File: src/rtl/vga_sync_analyzer.sv
// Loopback checker for a VGA stream: measures sync timing, judges each frame, tracks lock.
// Define FRAME_CHECKSUM_EN to build the per-frame active-pixel checksum.
module vga_sync_analyzer #(
  parameter int unsigned H_TOTAL         = 800,
  parameter int unsigned H_SYNC          = 96,
  parameter int unsigned H_BACK          = 48,
  parameter int unsigned H_ACTIVE        = 640,
  parameter int unsigned V_TOTAL         = 525,
  parameter int unsigned V_SYNC          = 2,
  parameter int unsigned V_BACK          = 33,
  parameter int unsigned V_ACTIVE        = 480,
  parameter int unsigned SYNC_ACTIVE_LOW = 1,
  parameter int unsigned LOCK_FRAMES     = 2
) (
  input  logic        clock25MHz,
  input  logic        resetN,
  input  logic        hsyncIn,
  input  logic        vsyncIn,
  input  logic [3:0]  redIn,
  input  logic [3:0]  greenIn,
  input  logic [3:0]  blueIn,
  output logic [9:0]  hTotal,
  output logic [9:0]  hSyncWidth,
  output logic [9:0]  vTotal,
  output logic [9:0]  vSyncWidth,
  output logic        frameDone,
  output logic        frameGood,
  output logic        locked,
  output logic        noSignal,
  output logic [7:0]  errorCount,
  output logic [15:0] frameChecksum
);

  localparam logic       SyncLow    = (SYNC_ACTIVE_LOW != 0);
  localparam logic [9:0] CntMax     = 10'h3ff;
  localparam logic [9:0] HTotalExp  = 10'(H_TOTAL);
  localparam logic [9:0] HSyncExp   = 10'(H_SYNC);
  localparam logic [9:0] VTotalExp  = 10'(V_TOTAL);
  localparam logic [9:0] VSyncExp   = 10'(V_SYNC);
  localparam logic [4:0] LockFrames = 5'(LOCK_FRAMES);

  typedef enum logic [0:0] {StSearch, StLocked} lock_state_e;

  logic       hs_q, vs_q, hs_prev_q, vs_prev_q;
  logic [9:0] h_cnt_q, v_cnt_q;
  logic [9:0] h_total_q, h_sync_width_q, v_total_q, v_sync_width_q;
  logic       h_seen_q, armed_q, line_err_q, no_signal_q;
  logic       frame_done_q, frame_good_q, locked_q;
  logic [3:0] good_cnt_q;
  logic [7:0] err_cnt_q;
  lock_state_e state_q;

  logic       hs_rise, hs_fall, vs_rise, vs_fall;
  logic [9:0] h_cnt_inc;
  logic       h_err, sat, evaluate, frame_good_c;

  // Syncs are stored already normalised so that reset means "deasserted".
  always_ff @(posedge clock25MHz or negedge resetN) begin
    if (!resetN) begin
      hs_q      <= 1'b0;
      vs_q      <= 1'b0;
      hs_prev_q <= 1'b0;
      vs_prev_q <= 1'b0;
    end else begin
      hs_q      <= hsyncIn ^ SyncLow;
      vs_q      <= vsyncIn ^ SyncLow;
      hs_prev_q <= hs_q;
      vs_prev_q <= vs_q;
    end
  end

  always_comb begin
    hs_rise      = hs_q & ~hs_prev_q;
    hs_fall      = ~hs_q & hs_prev_q;
    vs_rise      = vs_q & ~vs_prev_q;
    vs_fall      = ~vs_q & vs_prev_q;
    h_cnt_inc    = h_cnt_q + 10'd1;
    h_err        = (hs_rise && h_seen_q && (h_cnt_inc != HTotalExp)) ||
                   (hs_fall && (h_cnt_inc != HSyncExp));
    sat          = (h_cnt_q == CntMax) || (v_cnt_q == CntMax);
    evaluate     = vs_rise && armed_q;
    frame_good_c = !line_err_q && (v_cnt_q == VTotalExp) &&
                   (v_sync_width_q == VSyncExp) && !no_signal_q;
  end

  always_ff @(posedge clock25MHz or negedge resetN) begin
    if (!resetN) begin
      h_cnt_q        <= '0;
      v_cnt_q        <= '0;
      h_total_q      <= '0;
      h_sync_width_q <= '0;
      v_total_q      <= '0;
      v_sync_width_q <= '0;
      h_seen_q       <= 1'b0;
      armed_q        <= 1'b0;
      line_err_q     <= 1'b0;
      no_signal_q    <= 1'b0;
      frame_done_q   <= 1'b0;
      frame_good_q   <= 1'b0;
    end else begin
      if (hs_rise) begin
        h_cnt_q  <= '0;
        h_seen_q <= 1'b1;
        if (h_seen_q) h_total_q <= h_cnt_inc;
      end else if (h_cnt_q != CntMax) begin
        h_cnt_q <= h_cnt_inc;
      end
      if (hs_fall) h_sync_width_q <= h_cnt_inc;

      // A coincident hsync edge opens the new frame's first line.
      if (vs_rise) begin
        v_total_q <= v_cnt_q;
        v_cnt_q   <= hs_rise ? 10'd1 : 10'd0;
      end else if (hs_rise && (v_cnt_q != CntMax)) begin
        v_cnt_q <= v_cnt_q + 10'd1;
      end
      if (vs_fall) v_sync_width_q <= v_cnt_q;

      line_err_q   <= vs_rise ? h_err : (line_err_q | h_err);
      frame_done_q <= evaluate;
      if (evaluate) frame_good_q <= frame_good_c;

      if (vs_rise) begin
        armed_q     <= 1'b1;
        no_signal_q <= 1'b0;
      end
      // Loss of signal forgets the line reference and needs a fresh vsync to re-arm.
      if (sat) begin
        no_signal_q <= 1'b1;
        armed_q     <= 1'b0;
        h_seen_q    <= 1'b0;
      end
    end
  end

  always_ff @(posedge clock25MHz or negedge resetN) begin
    if (!resetN) begin
      state_q    <= StSearch;
      good_cnt_q <= '0;
      locked_q   <= 1'b0;
      err_cnt_q  <= '0;
    end else if (sat) begin
      state_q    <= StSearch;
      good_cnt_q <= '0;
      locked_q   <= 1'b0;
    end else if (evaluate) begin
      if (frame_good_c) begin
        unique case (state_q)
          StSearch: begin
            if ({1'b0, good_cnt_q} + 5'd1 >= LockFrames) begin
              state_q    <= StLocked;
              locked_q   <= 1'b1;
              good_cnt_q <= LockFrames[3:0];
            end else begin
              good_cnt_q <= good_cnt_q + 4'd1;
            end
          end
          StLocked: locked_q <= 1'b1;
        endcase
      end else begin
        state_q    <= StSearch;
        good_cnt_q <= '0;
        locked_q   <= 1'b0;
        if (err_cnt_q != 8'hff) err_cnt_q <= err_cnt_q + 8'd1;
      end
    end
  end

`ifdef FRAME_CHECKSUM_EN
  localparam logic [9:0] HStart = 10'(H_SYNC + H_BACK);
  localparam logic [9:0] HEnd   = 10'(H_SYNC + H_BACK + H_ACTIVE);
  localparam logic [9:0] VStart = 10'(V_SYNC + V_BACK);
  localparam logic [9:0] VEnd   = 10'(V_SYNC + V_BACK + V_ACTIVE);

  logic [11:0] rgb_q;
  logic [15:0] csum_q, checksum_q;
  logic        active;

  assign active = (h_cnt_q >= HStart) && (h_cnt_q < HEnd) &&
                  (v_cnt_q >= VStart) && (v_cnt_q < VEnd);

  always_ff @(posedge clock25MHz or negedge resetN) begin
    if (!resetN) begin
      rgb_q      <= '0;
      csum_q     <= '0;
      checksum_q <= '0;
    end else begin
      rgb_q <= {redIn, greenIn, blueIn};
      if (vs_rise) begin
        checksum_q <= csum_q;
        csum_q     <= '0;
      end else if (active) begin
        csum_q <= {csum_q[14:0], csum_q[15]} ^ {4'h0, rgb_q};
      end
    end
  end

  assign frameChecksum = checksum_q;
`else
  logic unused_rgb_cfg;
  assign unused_rgb_cfg = ^{redIn, greenIn, blueIn, 10'(H_BACK), 10'(H_ACTIVE),
                            10'(V_BACK), 10'(V_ACTIVE)};
  assign frameChecksum  = '0;
`endif

  assign hTotal     = h_total_q;
  assign hSyncWidth = h_sync_width_q;
  assign vTotal     = v_total_q;
  assign vSyncWidth = v_sync_width_q;
  assign frameDone  = frame_done_q;
  assign frameGood  = frame_good_q;
  assign locked     = locked_q;
  assign noSignal   = no_signal_q;
  assign errorCount = err_cnt_q;

endmodule

File: config.mk
export PLATFORM = asap7
export DESIGN_NAME = vga_sync_analyzer
export DESIGN_NICKNAME = d
export VERILOG_FILES = /design/src/rtl/vga_sync_analyzer.sv
export SDC_FILE = /design/constraint.sdc
export NUM_CORES = 1
export LEC_CHECK = 0
export BUFFER_PORTS_ARGS = -buffer_cell BUFx2_ASAP7_75t_R
export CAP_MARGIN = 20
export CORE_UTILIZATION = 54
export CORNER = BC
export CTS_CLUSTER_DIAMETER = 15
export CTS_CLUSTER_SIZE = 16
export DETAILED_ROUTE_END_ITERATION = 12
export GPL_ROUTABILITY_DRIVEN = 0
export PLACE_DENSITY_LB_ADDON = 0.2
export SLEW_MARGIN = 0
export SYNTH_ARGS = -nofsm -noshare
export SYNTH_HDL_FRONTEND = slang
export SYNTH_SLANG_ARGS = --single-unit
File: constraint.sdc
# times in ps, capacitances in fF
create_clock -name clock25MHz -period 205 [get_ports clock25MHz]
set_input_delay 10.25 -clock clock25MHz [delete_from_list [all_inputs] [get_ports clock25MHz]]
set_output_delay 10.25 -clock clock25MHz [all_outputs]
set_load 5 [all_outputs]
# Word level (Yosys, flattened, before mapping)
# Cells that the tools add are included.
# totals
inputBits	16
regBits	84
word_cells	99
# classes
bitwise_logic	14
n_addsub	5
n_eq_ne	11
order_cmp	1
muxes	27
reduce_logical	21
# op_table
cell	n
10-bit 2-to-1 mux	4
10-bit == test, second input constant	3
10-bit inequality test, second input constant	3
10-bit by 1-bit adder with 10-bit output, second input constant	2
4-bit 2-to-1 mux	5
1-bit 2-to-1 mux	17
10-bit by 2-bit == test with 1-bit output, second input constant	1
10-bit by 7-bit inequality test with 1-bit output, second input constant	1
2-bit nonzero test	5
1-bit NOT	9
8-bit by 1-bit adder with 8-bit output, second input constant	1
1-bit logical AND	8
8-bit inequality test, second input constant	1
2-bit AND reduction	3
4-bit by 1-bit adder with 5-bit output, second input constant	1
5-bit by 2-bit greater-or-equal comparator with 1-bit output, second input constant	1
4-bit by 1-bit adder with 4-bit output, second input constant	1
1-bit bitwise AND	4
4-bit inequality test, second input constant	1
4-bit AND reduction	1
3-bit inequality test, second input constant	1
1-bit logical NOT	2
1-bit logical OR	2
1-bit one-hot mux with 2 select lines	1
1-bit OR	1

# Longest topological paths before layout
# Gate-level depths: netlist (run 1).
# depth
word_depth	7
mapped_depth	6
ltp_nobuf	5

# Least setup slack after synthesis (run 1)
# No wires, ideal clock.
# synth_path
kind	register -> register
from	reg h_cnt_q[0]
to	reg err_cnt_q[5], in the netlist errorCount[5]
path_stages_with_launch	7
required_ps	190.3
path_slack_ps	9.4
arrival_ps	180.9
path_cell_list	DFFASRHQNx1 -> BUFx6f -> OR4x2 -> OR3x1 -> NAND2x2 -> OR3x1 -> XNOR2x2
# synth_between
elab_chain_cells	4
# synth_rtl
item	line_no	source
start: declaration	45	logic [9:0] h_cnt_q, v_cnt_q;
start signal: assignment	106	h_cnt_q <= h_cnt_inc;
10-bit == test	80	sat = (h_cnt_q == CntMax) || (v_cnt_q == CntMax);
1-bit logical OR	80	
1-bit NOT (no source line)	-	
4-bit AND reduction (no source line)	-	
end signal: assignment	164	if (err_cnt_q != 8'hff) err_cnt_q <= err_cnt_q + 8'd1;
end: declaration	50	logic [7:0] err_cnt_q;
# Every way passes these cells.
# A chain may end at the register's enable or synchronous reset.

# Final worst setup path (run 1)
# layout_path
from	reg v_cnt_q[8]
to	reg v_cnt_q[2]
# layout_between
elab_chain_cells	3
# layout_rtl
item	line_no	source
start: declaration	45	
start signal: assignment	113	v_cnt_q <= hs_rise ? 10'd1 : 10'd0;
start signal: assignment	115	v_cnt_q <= v_cnt_q + 10'd1;
10-bit inequality test	114	end else if (hs_rise && (v_cnt_q != CntMax)) begin
1-bit logical AND	114	
2-bit nonzero test (no source line)	-	
# Every way passes these cells.

==> metrics.yaml, run 1 <==
sta:
  finalCritPeriodShare_pct: 98.7
  fin_ws_ps: 2.59
  rsz0062_at_grt: "no"
  hold_viol_final: 0
  final.min_clock_period_ps: 202
  max_slew_margin_pct: 70.9
  max_freq_ghz: 4.94
  finClkSkew_ps: 5.28
  setup_viol: 0
  fin_setup_tns_ps: 0
  drv_slew: 0
  tightest_slew_ps: 93.2
finish:
  area_delta_synth_final_pct: 22.8
  antenna_cells: 0
  layoutNonFillerInstCount: 648
  layout-drive-gt1-share_pct: 33.7
  fin_area_um2: 71.7
  n_fill_cell: 596
  nets: 583
die:
  core_area_um2: 106
  rows: 38
  die_y_um: 12.4
  die_w_um: 12.4
  dieArea_um2: 154
  start_util_pct: 54.9
  io_pins: 84
drt:
  detail-route-antenna-nets: 0
  top_layer_used: "M5"
  wl_per_cell_um: 1.60
  m4_length_um: 98
  firstDrtPassIters: 3
  wl_m2_um: 371
  dr_wl_m3_um: 525
  num_vias: 3923
  drt_iter0_drc: 96
  routed_via_density: 6.05
  totalWireLength_um: 1040
  drc_errors: 0
power_and_ir_drop:
  power_density_mw_per_mm2: 21100
  ir_drop_v: 0.00742
  p_leak_nw: 34.6
  total_power_mw: 1.51
placed_design:
  port-buffer-count: 55
  place_area_um2: 69.3
  place_inst: 620
  dp_hpwl_um: 777
  dp_slack_ps: 11.2
setup_path:
  cp.required_ps: 239
  cp-start-kind: "flop"
  path_max_fanout: 6
  crit_type: "reg -> reg"
  worstReg2RegStart: "v_cnt_q[8]"
  critPathCaptureType: "flop"
  cp-startpoint: "v_cnt_q[8]"
  crit_arrival_ps: 237
synthesis:
  ys.flop_type: "DFFASRHQNx1"
  synth-seq-cells: 82
  synth-async-reset-ratio_pct: 100
  syn_inst: 393
  ys_warn_count: 1
  ys_seq_area_share_pct: 53.2
  yosysUniqueCellTypes: 37
  syn-mean-instance-area_um2: 0.149
  syn-cell-area_um2: 58.4
clock_network:
  cts_sinks: 82
  cts_resized: 0
  cts_setup_buffers: 0
  clk_path_buf_depth: 2
  cts_tree: "done"
  clk_transition_reported_paths_ps: 32
  clock_latency_ps: 49
  numCtsBuffers: 9
  h-tree-depth: 3
  cts_hold_buf: 12
  clock-root-buffer: "BUFx2"
global_route:
  grt_max_degree: 29
  grt_pass1_vias: 3698
  grt_use_total_pct: 8.60
  grt_pass1_wl_um: 1710
  gr-total-overflow: 0
job:
  max_cap_viol_count: 0
min_path:
  min_path_type: "in -> async"
outcome:
  outcome: "finished clean"
==> cell families after synthesis <==
kind of cell | count (synthesis) | share of synthesized area (%)
compound gates | 80 | 14.3
buf+inv | 99 | 9.24
xor+xnor | 17 | 4.74
simple gates | 113 | 18.3
flops | 82 | 53.2
other cells | 2 | 0.150
==> worst max-delay path, cell delays in order (launching register included) <==
cell	delay, ps
DFFASRHQNx1	60
OR5x1	43
OA211x2	27
NAND2x1	15
XOR2x2	28
AND2x2	14
==> area by class of cell <==
type	count	area (um^2)	share of cell area, %
tie cells	98	4.29	5.97
clock inverters	3	0.233	0.325
well taps	76	2.22	3.09
flip-flops and latches	82	31.1	43.3
clock buffers	13	1.37	1.91
repair buffers	97	7.68	10.7
inverters	69	3.03	4.23
multi-input cells	210	21.8	30.4
==> path summary, 6_finish.rpt <==
check                      slack, ps  cells after the start            end
setup / recovery                   3                      5     v_cnt_q[2]
hold / removal                     4                      5  hSyncWidth[7]
setup reg to reg                   3                      5     v_cnt_q[2]
hold reg to reg                   35                      1      hs_prev_q
max in group asynchronous        155                      5     v_cnt_q[4]
min in group clock25MHz            9                      6           vs_q
==> layout by cell type (no fill, tap or decap), drive strengths merged, types with 3 or more instances in the layout <==
| cell | n |
|---|---|
| AND5 | 3 |
| XOR2 | 5 |
| OR3 | 24 |
| AOI21 | 5 |
| DFFASRHQN | 82 |
| BUF | 110 |
| OAI21 | 6 |
| OA211 | 6 |
| OR2 | 6 |
| INV | 72 |
| TIEHI | 82 |
| AND2 | 11 |
| OR5 | 6 |
| OR4 | 8 |
| OA21 | 36 |
| NAND2 | 22 |
| AO21 | 23 |
| TIELO | 16 |
| XNOR2 | 12 |
| NOR2 | 26 |
==> report_power, final <==
| part | internal, mW | total [mW] | switching, mW |
|---|---|---|---|
| sequential | 0.556 | 0.612 | 0.0558 |
| clock | 0.161 | 0.369 | 0.208 |
| combinational | 0.225 | 0.531 | 0.305 |
==> state kept, by name (all words and copies together) (netlist names), 2 cells and up <==
name        cells
vSyncWidth     10
errorCount      8
good_cnt_q      2
h_cnt_q        10
vTotal         10
v_cnt_q        10
hTotal         10
hSyncWidth     10
==> synthesized netlist by cell type (2+ instances only) <==
master	number	area (um^2)
AND2x2	11	0.962
AND3x1	2	0.175
AND4x1	2	0.204
AND5x1	3	0.350
AO21x1	22	1.92
AOI21x1	5	0.583
BUFx2	26	1.90
BUFx3	2	0.175
BUFx6f	2	0.292
DFFASRHQNx1	82	31.1
INVx1	68	2.97
NAND2x1	21	1.84
NOR2x1	26	2.27
NOR3x1	2	0.321
OA211x2	6	0.700
OA21x2	36	3.67
OAI21x1	6	0.700
OR2x2	5	0.437
OR3x1	22	1.92
OR3x2	2	0.204
OR4x1	7	0.714
OR5x1	6	0.700
XNOR2x1	3	0.525
XNOR2x2	9	1.44
XOR2x2	5	0.802
==> metrics by stage <==
stage / utilization, % / hold WS [ps]
2_1_floorplan: - / -6.65
3_3_place_gp: 65.1 / 15.2
3_5_place_dp: 65.1 / 15.3
4_1_cts: 67.4 / 6.20
5_1_grt: 67.4 / 3.48
6_report: 67.4 / 4.33
==> routing by layer <==
layer  vias up  GRT usage [%]
M7           -              0
M6           0              0
M5           0           3.40
M4          54           2.66
M3         210           17.1
M2        2167           19.4
M1        1492              -
No activity file was read; power rests on OpenSTA's default activity.
==> inputs of run 2 (changes only) <==
--- a/config.mk
+++ b/config.mk
@@ -6,7 +6,7 @@
 export NUM_CORES = 1
 export LEC_CHECK = 0
-export BUFFER_PORTS_ARGS = -buffer_cell BUFx2_ASAP7_75t_R
+export BUFFER_PORTS_ARGS = -buffer_cell BUFx4_ASAP7_75t_R
 export CAP_MARGIN = 20
-export CORE_UTILIZATION = 54
+export CORE_UTILIZATION = 41
 export CORNER = BC
 export CTS_CLUSTER_DIAMETER = 15
--- a/constraint.sdc
+++ b/constraint.sdc
@@ -3,3 +3,3 @@
 set_input_delay 10.25 -clock clock25MHz [delete_from_list [all_inputs] [get_ports clock25MHz]]
 set_output_delay 10.25 -clock clock25MHz [all_outputs]
-set_load 5 [all_outputs]
+set_load 0.5 [all_outputs]
==> run 2 against run 1 <==
  * The run now ends with hold timing unresolved
  * Hold slack worse by 6.9 ps
  * Sequential cell count did not move
  * Clock skew is 1.8 ps lower
  * Sequential share of layout area fell by 1.1 points
  * Utilization is 14 points lower
  * Final cell count is 0.77% higher
  * Global-route usage shrank 1.7 points
  * Via count fell by 1.8%
  * Die area up 26%
  * Critical path type unchanged
  * Largest power group unchanged
==> metrics.yaml, run 2 (synthesis results as in run 1) <==
die:
  start_util_pct: 42.3  # was 54.9%
  die_w_um: 13.9  # was 12.4 um
  die_y_um: 13.9  # was 12.4 um
  dieArea_um2: 194  # was 154 um^2
  rows: 43  # was 38
  core_area_um2: 138  # was 106 um^2
  io_pins: 84  # unchanged
sta:
  whs_ps: -2.55  # was 4.33 ps
  final.min_clock_period_ps: 195  # was 202 ps
  finalCritPeriodShare_pct: 95.3  # was 98.7%
  tightest_slew_ps: 166  # was 93.2 ps
  setup_viol: 0  # unchanged
  finClkSkew_ps: 3.49  # was 5.28 ps
  max_slew_margin_pct: 48.0  # was 70.9%
  hold_viol_final: 10  # was 0
  fin_setup_tns_ps: 0  # unchanged
  rsz0062_at_grt: "no"  # unchanged
  drv_slew: 0  # unchanged
  max_freq_ghz: 5.12  # was 4.94 GHz
power_and_ir_drop:
  p_leak_nw: 36.6  # was 34.6 nW
  power_density_mw_per_mm2: 20500  # was 21100 mW/mm^2
  ir_drop_v: 0.00565  # was 0.00742 V
  total_power_mw: 1.51  # about the same
setup_path:
  cp.required_ps: 240  # was 239 ps
  cp-start-kind: "flop"  # unchanged
  path_max_fanout: 4  # was 6
  crit_type: "reg -> reg"  # unchanged
  critPathCaptureType: "flop"  # unchanged
  crit_arrival_ps: 230  # was 237 ps
clock_network:
  clock_latency_ps: 48  # was 49 ps
  cts_setup_buffers: 0  # unchanged
  numCtsBuffers: 9  # unchanged
  clock-root-buffer: "BUFx4"  # was BUFx2
  cts_tree: "done"  # unchanged
  h-tree-depth: 3  # unchanged
  clk_transition_reported_paths_ps: 18  # was 32 ps
  cts_sinks: 82  # unchanged
  clk_path_buf_depth: 2  # unchanged
drt:
  routed_via_density: 5.90  # was 6.05
  wl_per_cell_um: 1.64  # was 1.60 um
  totalWireLength_um: 1070  # was 1040 um
  drc_errors: 0  # unchanged
  drt_iter0_drc: 76  # was 96
  firstDrtPassIters: 2  # was 3
  num_vias: 3854  # was 3923
  detail-route-antenna-nets: 0  # unchanged
finish:
  final_cell_mix: "DFFASRHQNx1, TIEHIx1, INVx1"  # was DFFASRHQNx1, TIEHIx1, BUFx2
  area_delta_synth_final_pct: 26.1  # was 22.8%
  antenna_cells: 0  # unchanged
  nets: 578  # was 583
  layout-drive-gt1-share_pct: 33.2  # was 33.7%
placed_design:
  dp_hpwl_um: 777  # about the same
  port-buffer-count: 55  # unchanged
global_route:
  gr-total-overflow: 0  # unchanged
  grt_max_degree: 83  # was 29
  grt_pass1_wl_um: 1690  # was 1710 um
  grt_pass1_vias: 3660  # was 3698
  grt_use_total_pct: 6.89  # was 8.60%
job:
  max_cap_viol_count: 0  # unchanged
outcome:
  outcome: "complete, but fails checks"  # was finished clean
  failed_checks: "hold timing"
min_path:
  min_path_type: "in -> async"  # unchanged
==> run 2: cell type report <==
cell class | instances | area (um^2)
inverters | 69 | 3.03
multi-input cells | 210 | 21.8
well taps | 86 | 2.51
repair buffers | 92 | 8.79
flip-flops and latches | 82 | 31.1
tie cells | 98 | 4.29
fillers | 750 | 64.3
clock buffers | 16 | 2.10
==> run 2: path summary, 6_finish.rpt <==
path | start | end | slack (ps) | cells past startpoint
worst max-delay path | v_cnt_q[3] | v_cnt_q[2] | 10 | 5
worst min-delay path | resetN | good_cnt_q[0] | -3 | 2
worst max register to register | v_cnt_q[3] | v_cnt_q[2] | 10 | 5
worst min register to register | hs_q | hs_prev_q | 39 | 1
max in group asynchronous | resetN | hTotal[0] | 166 | 2
min in group clock25MHz | hsyncIn | hs_q | 5 | 5
==> run 2: what timing repair did <==
action	4_1_cts	5_1_grt
gates resized for setup	0	0
hold endpoints to repair	49	1
endpoints found under the setup margin	0	0
hold buffers	7	1
==> run 2: per-layer routing <==
layer  up-vias  wire length [um]  track usage (%)  share of wire, %
M6           0                 0                0                 0
M1        1484                 -                -                 -
M3         175               551             14.4                52
M4          53                82             2.11               7.7
M5           0                44             3.06               4.1
M2        2142               390             14.1                37
M7           -                 0                0                 0
==> run 2: per-stage QoR <==
step | instance area [um^2] | setup slack [ps] | cells | hold slack (ps) | util (%)
2_1_floorplan | 62.6 | 9.41 | 489 | -6.65 | -
3_3_place_gp | 71.0 | 15.4 | 629 | 20.2 | 51.4
3_5_place_dp | 71.0 | 13.5 | 629 | 20.0 | 51.4
4_1_cts | 73.6 | 10.3 | 652 | 0.944 | 53.3
5_1_grt | 73.6 | 5.69 | 653 | 0.525 | 53.4
6_report | 73.6 | 9.55 | 653 | -2.55 | 53.4
==> run 2: worst max-delay path, stage by stage (launching register included) <==
cell         delay [ps]
DFFASRHQNx1          55
OR5x1                42
OA211x2              27
NAND2x1              16
XOR2x2               28
AND2x2               14
==> run 2: power by group <==
group	internal, mW	switching [mW]
sequential	0.559	0.0548
combinational	0.264	0.185
clock	0.252	0.197
total	1.08	0.436
